==> config.mk <==
export PLATFORM = asap7
export DESIGN_NAME = pipelined_floating_point_multiplier
export DESIGN_NICKNAME = d
export VERILOG_FILES = /design/src/rtl/pipelined_floating_point_multiplier.sv
export SDC_FILE = /design/constraint.sdc
export NUM_CORES = 2
export LEC_CHECK = 0
export BUFFER_PORTS_ARGS = -buffer_cell BUFx2_ASAP7_75t_R
export CORE_UTILIZATION = 55
export CORNER = TC
export DETAILED_ROUTE_END_ITERATION = 7
export PLACE_DENSITY = 0.8
export SYNTH_ARGS = -nofsm -noshare
export SYNTH_HDL_FRONTEND = slang
export SYNTH_SLANG_ARGS = --single-unit
==> constraint.sdc <==
# times in ps, capacitances in fF
create_clock -name clk -period 1320 [get_ports clk]
set_clock_uncertainty 15 [all_clocks]
set_input_delay 396 -clock clk [delete_from_list [all_inputs] [get_ports clk]]
set_output_delay 396 -clock clk [all_outputs]
set_load 5 [all_outputs]
==> src/rtl/pipelined_floating_point_multiplier.sv <==
`default_nettype none
// ---------------------------------------------------------------------------
// pipelined_floating_point_multiplier: 3-stage IEEE-754-style FP multiply with valid/ready
// Revision: 1.0
// ---------------------------------------------------------------------------
module pipelined_floating_point_multiplier #(
  parameter int EXPONENT_WIDTH = 8,
  parameter int MANTISSA_WIDTH = 23,
  localparam int FLOAT_BIT_WIDTH = EXPONENT_WIDTH + MANTISSA_WIDTH + 1
) (
  input  logic                       clk,
  input  logic                       rst,
  input  logic                       in_valid,
  output logic                       in_ready,
  input  logic [FLOAT_BIT_WIDTH-1:0] a,
  input  logic [FLOAT_BIT_WIDTH-1:0] b,
  input  logic [1:0]                 round_mode,
  output logic                       out_valid,
  input  logic                       out_ready,
  output logic [FLOAT_BIT_WIDTH-1:0] out,
  output logic                       underflow_flag,
  output logic                       overflow_flag,
  output logic                       invalid_operation_flag
);

  localparam int E    = EXPONENT_WIDTH;
  localparam int M    = MANTISSA_WIDTH;
  localparam int FBW  = FLOAT_BIT_WIDTH;
  localparam int XW   = E + 2;
  localparam int PW   = 2 * (M + 1);
  localparam int BIAS = 2 ** (E - 1) - 1;
  localparam int EMAX = 2 ** E - 1;

  localparam logic [1:0] RM_RNE = 2'b00;
  localparam logic [1:0] RM_RTZ = 2'b01;
  localparam logic [1:0] RM_RUP = 2'b10;
  localparam logic [1:0] RM_RDN = 2'b11;

  // Stage registers
  logic                  s1_valid, s2_valid;
  logic                  s1_sign, s2_sign;
  logic signed [XW-1:0]  s1_exp, s2_exp;
  logic [M:0]            s1_sig_a, s1_sig_b;
  logic [PW-1:0]         s2_prod;
  logic                  s1_special, s2_special;
  logic [FBW-1:0]        s1_spec_res, s2_spec_res;
  logic                  s1_inv, s2_inv;
  logic [1:0]            s1_rm, s2_rm;

  logic en1, en2, en3;
  assign en3      = !out_valid || out_ready;
  assign en2      = !s2_valid || en3;
  assign en1      = !s1_valid || en2;
  assign in_ready = en1;

  // Stage 1: unpack and classify
  logic [E-1:0] exp_a, exp_b;
  logic [M-1:0] frac_a, frac_b;
  logic a_zero, b_zero, a_inf, b_inf, a_nan, b_nan, a_snan, b_snan, sign_ab;
  logic signed [XW-1:0] exp_sum;

  assign exp_a   = a[FBW-2:M];
  assign exp_b   = b[FBW-2:M];
  assign frac_a  = a[M-1:0];
  assign frac_b  = b[M-1:0];
  assign a_zero  = (exp_a == '0);
  assign b_zero  = (exp_b == '0);
  assign a_inf   = (&exp_a) && (frac_a == '0);
  assign b_inf   = (&exp_b) && (frac_b == '0);
  assign a_nan   = (&exp_a) && (frac_a != '0);
  assign b_nan   = (&exp_b) && (frac_b != '0);
  assign a_snan  = a_nan && !frac_a[M-1];
  assign b_snan  = b_nan && !frac_b[M-1];
  assign sign_ab = a[FBW-1] ^ b[FBW-1];
  assign exp_sum = {2'b00, exp_a} + {2'b00, exp_b} - XW'(BIAS);

  logic           spec_d;
  logic [FBW-1:0] spec_res_d;
  logic           inv_d;

  always_comb begin
    spec_d     = 1'b1;
    spec_res_d = '0;
    inv_d      = 1'b0;
    if (a_nan) begin
      spec_res_d = {a[FBW-1:M], 1'b1, a[M-2:0]};
      inv_d      = a_snan || b_snan;
    end else if (b_nan) begin
      spec_res_d = {b[FBW-1:M], 1'b1, b[M-2:0]};
      inv_d      = b_snan;
    end else if ((a_inf && b_zero) || (b_inf && a_zero)) begin
      spec_res_d = {1'b1, {E{1'b1}}, 1'b1, {(M-1){1'b0}}};
      inv_d      = 1'b1;
    end else if (a_inf || b_inf) begin
      spec_res_d = {sign_ab, {E{1'b1}}, {M{1'b0}}};
    end else if (a_zero || b_zero) begin
      spec_res_d = {sign_ab, {(FBW-1){1'b0}}};
    end else begin
      spec_d = 1'b0;
    end
  end

  // Stage 3: normalise, round, pack
  logic          hi;
  logic [M-1:0]  mant;
  logic          guard, sticky, inc;
  logic [M:0]    mant_r;
  logic signed [XW-1:0] exp_n;
  logic          ovf, unf, inf_sel;
  logic [FBW-1:0] res_d;
  logic          uf_d, of_d, iv_d;

  always_comb begin
    hi = s2_prod[PW-1];
    if (hi) begin
      mant   = s2_prod[PW-2:M+1];
      guard  = s2_prod[M];
      sticky = |s2_prod[M-1:0];
    end else begin
      mant   = s2_prod[PW-3:M];
      guard  = s2_prod[M-1];
      sticky = |s2_prod[M-2:0];
    end
    case (s2_rm)
      RM_RNE:  inc = guard && (sticky || mant[0]);
      RM_RTZ:  inc = 1'b0;
      RM_RUP:  inc = (guard || sticky) && !s2_sign;
      default: inc = (guard || sticky) && s2_sign;
    endcase
    mant_r  = {1'b0, mant} + {{M{1'b0}}, inc};
    exp_n   = s2_exp + {{(XW-1){1'b0}}, hi} + {{(XW-1){1'b0}}, mant_r[M]};
    ovf     = int'(exp_n) >= EMAX;
    unf     = int'(exp_n) <= 0;
    inf_sel = (s2_rm == RM_RNE) || (s2_rm == RM_RUP && !s2_sign) || (s2_rm == RM_RDN && s2_sign);
    uf_d    = 1'b0;
    of_d    = 1'b0;
    iv_d    = 1'b0;
    if (s2_special) begin
      res_d = s2_spec_res;
      iv_d  = s2_inv;
    end else if (ovf) begin
      of_d  = 1'b1;
      res_d = inf_sel ? {s2_sign, {E{1'b1}}, {M{1'b0}}}
                      : {s2_sign, {(E-1){1'b1}}, 1'b0, {M{1'b1}}};
    end else if (unf) begin
      uf_d  = 1'b1;
      res_d = {s2_sign, {(FBW-1){1'b0}}};
    end else begin
      res_d = {s2_sign, exp_n[E-1:0], mant_r[M-1:0]};
    end
  end

  always_ff @(posedge clk or posedge rst) begin
    if (rst) begin
      s1_valid               <= 1'b0;
      s1_sign                <= 1'b0;
      s1_exp                 <= '0;
      s1_sig_a               <= '0;
      s1_sig_b               <= '0;
      s1_special             <= 1'b0;
      s1_spec_res            <= '0;
      s1_inv                 <= 1'b0;
      s1_rm                  <= '0;
      s2_valid               <= 1'b0;
      s2_sign                <= 1'b0;
      s2_exp                 <= '0;
      s2_prod                <= '0;
      s2_special             <= 1'b0;
      s2_spec_res            <= '0;
      s2_inv                 <= 1'b0;
      s2_rm                  <= '0;
      out_valid              <= 1'b0;
      out                    <= '0;
      underflow_flag         <= 1'b0;
      overflow_flag          <= 1'b0;
      invalid_operation_flag <= 1'b0;
    end else begin
      if (en1) begin
        s1_valid    <= in_valid;
        s1_sign     <= sign_ab;
        s1_exp      <= exp_sum;
        s1_sig_a    <= {1'b1, frac_a};
        s1_sig_b    <= {1'b1, frac_b};
        s1_special  <= spec_d;
        s1_spec_res <= spec_res_d;
        s1_inv      <= inv_d;
        s1_rm       <= round_mode;
      end
      if (en2) begin
        s2_valid    <= s1_valid;
        s2_sign     <= s1_sign;
        s2_exp      <= s1_exp;
        s2_prod     <= s1_sig_a * s1_sig_b;
        s2_special  <= s1_special;
        s2_spec_res <= s1_spec_res;
        s2_inv      <= s1_inv;
        s2_rm       <= s1_rm;
      end
      if (en3) begin
        out_valid              <= s2_valid;
        out                    <= res_d;
        underflow_flag         <= uf_d;
        overflow_flag          <= of_d;
        invalid_operation_flag <= iv_d;
      end
    end
  end

endmodule
`default_nettype wire
==> metrics.txt <==
diode count 0; post-CTS sizing 0; Tcrit/Tclk final 0.842; worst hold path startpoint s1_exp[9]$_DFFE_PP0P_; WS Path Type register to register; RSZ-0062 raised after global routing false; later-pin clock latency in the skew report 88 ps; Yosys warnings 1; Wirelength per Cell 2.33 µm; Post-Syn Area 431 µm²; min-delay worst type register to register; ANT nets after route 0; required time worst endpoint 1380 ps; die width 30.0 µm; Inserted Clock Buffers 14; CP Launch Point s1_sig_b[3]$_DFFE_PP0P_; vias in the first global route 28.4k; wl on M2 2670 µm; WL M3 5190 µm; vias post-DR 30.2k; Mean Syn Cell Area 0.115 µm²; number of synthesized register bits 213; Final min period 1111 ps; failing checks slew limit; Fin Hold WS 41.3 ps; initial cell density of the core 0.555; Die H 30.0 µm; Worst-Margin Slew 331 ps; total gr overflow 0; M4 routed WL 1660 µm; clock buffer depth 3; TritonRoute pass-1 iters 6; top-area cell type share of the netlist area 0.227; port bufs 106; FFs w/ async S/R, synth 1.00; maximum fanout along the worst path 14; top cells by area, synth FAx1 (23%), DFFASRHQNx1 (19%), NOR2x1 (14%); Worst Path Arrival 1172 ps; crit end category register; CTS root buffer BUFx8; dpl hpwl 7880 µm; Detailed Route WL 9800 µm; Final Util 0.580; total track usage 0.134; largest net degree at the start of global routing 117; CTS Hold Buffers Added 0; filler instances 4007; Seq/Total Area, Yosys 0.187; Placer Congestion 0.625; Syn Inst Count 3767; H-tree levels 1; Post-route DRC 0; area of placed instances 446 µm²; ratio of cells with drive above 1 in the final layout 0.213; Rows 103; Slew Viols, Final 27; first-pass GRT wire length 15300 µm; Layout Nets 4492; number of distinct library cells after synthesis 42; Max-Cap Viols 0; Via density 7.17; Critical Path Source Type register; Reg-to-Reg Start s1_sig_b[3]$_DFFE_PP0P_; Synth area leader FAx1; area of the core 778 µm²; final setup vio count 0; Clk pin slew, worst setup/hold paths 17 ps; final hold vios 0; Fmax 900 MHz; DRC marker count from the first detailed-route iteration 823; Sum Neg Setup Slack 0 ps; die area 900 µm²; status finished, violations left; CTS tree built; final instance area 451 µm²; CTS Sinks 213; most used flip-flop cell after synthesis DFFASRHQNx1; IO Count 107; slew margin rel. -0.0337; area delta synth->final 4.61%; Setup Buffers After CTS 0
-- cells in the final DEF, fill, tap and decap left out, types with 36 or more instances in the layout --
cell / n
MAJx2: 45
NOR2x1: 673
AND3x1: 47
BUFx3: 47
TIEHIx1: 213
OR2x2: 119
OA211x2: 47
OA21x2: 92
NAND2x1: 73
XOR2x2: 104
OR3x1: 60
AO21x1: 202
AND2x2: 114
XNOR2x2: 121
INVx1: 963
AOI21x1: 36
DFFASRHQNx1: 213
FAx1: 479
BUFx2: 108
-- metrics by stage --
| step | worst slack, ps | instances |
|---|---|---|
| 2_1_floorplan | 296 | 3979 |
| 3_5_place_dp | 226 | 4185 |
| 6_report | 209 | 4208 |
| 4_1_cts | 215 | 4208 |
| 5_1_grt | 171 | 4208 |
| 3_3_place_gp | 231 | 4185 |
-- sequential cells by signal, summed over array words and instances (netlist names), 2 cells and up --
signal       cells
s1_exp          10
s1_sig_a        24
out             32
s2_prod         48
s2_spec_res     25
s2_exp          10
s2_rm            2
s1_sig_b        23
s1_rm            2
s1_spec_res     25
-- worst max-delay path, stage by stage, from the launching register on --
cell and delay [ps]:
DFFASRHQNx1 125, BUFx3 59, NOR2x1 26, FAx1 50, INVx1 22, FAx1 95, XNOR2x2 47, XNOR2x2 36
NOR2x1 17, FAx1 68, NOR2x1 25, FAx1 131, AND2x2 51, OA21x2 29, OR4x1 32, OA211x2 43
OA21x2 30, OA211x2 40, OA211x2 43, OA21x2 36, OA211x2 34, AO221x2 35
-- per-layer routing --
layer	up-vias	global-route usage	part of all wire
M4	245	0.0493	0.17
M7	-	0.00130	0.0011
M1	10200	-	-
M3	2544	0.294	0.53
M6	2	0	0
M2	17200	0.284	0.27
M5	4	0.0235	0.028
-- cells in the mapped netlist, drive strengths merged (28+ instances only) --
master / count
OR4: 28
XOR2: 104
OA21: 92
NAND2: 73
OA211: 47
AO21: 203
NOR2: 673
OR3: 60
OAI21: 35
MAJ: 45
OR2: 119
XNOR2: 123
FA: 479
AND3: 47
INV: 965
BUF: 212
DFFASRHQN: 213
AOI21: 36
AND2: 114
-- worst paths after layout --
| kind | end | slack, ps | depth (start not counted) |
|---|---|---|---|
| worst min register to register | s1_exp[9]$_DFFE_PP0P_ | 41 | 1 |
| worst min-delay path | s1_exp[9]$_DFFE_PP0P_ | 41 | 1 |
| worst max register to register | s2_prod[42]$_DFFE_PP0P_ | 209 | 21 |
| min in group asynchronous | s2_prod[27]$_DFFE_PP0P_ | 313 | 2 |
| max in group asynchronous | s1_sig_a[10]$_DFFE_PP0P_ | 720 | 4 |
| worst max-delay path | s2_prod[42]$_DFFE_PP0P_ | 209 | 21 |
-- cell families after synthesis --
logic type      share of synthesized area
fa+ha+maj                           0.240
flops                               0.187
simple gates                        0.239
other cells                      0.000101
xor+xnor                           0.0845
buf+inv                             0.134
compound gates                      0.115
-- layout make-up --
cell class | count | area, µm² | share of cell area
Inverter | 965 | 42.3 | 0.0937
Timing Repair Buffer | 160 | 12.9 | 0.0286
Clock inverter | 3 | 0.525 | 0.00116
Tie cell | 213 | 9.32 | 0.0206
Multi-Input combinational cell | 2376 | 293 | 0.649
Tap cell | 258 | 7.52 | 0.0167
Sequential cell | 213 | 80.7 | 0.179
Clock buffer | 20 | 5.07 | 0.0112
Power is left out: the tool's default activity adds up to more than one toggle a clock period on the data nets, which glitch-free logic cannot reach.
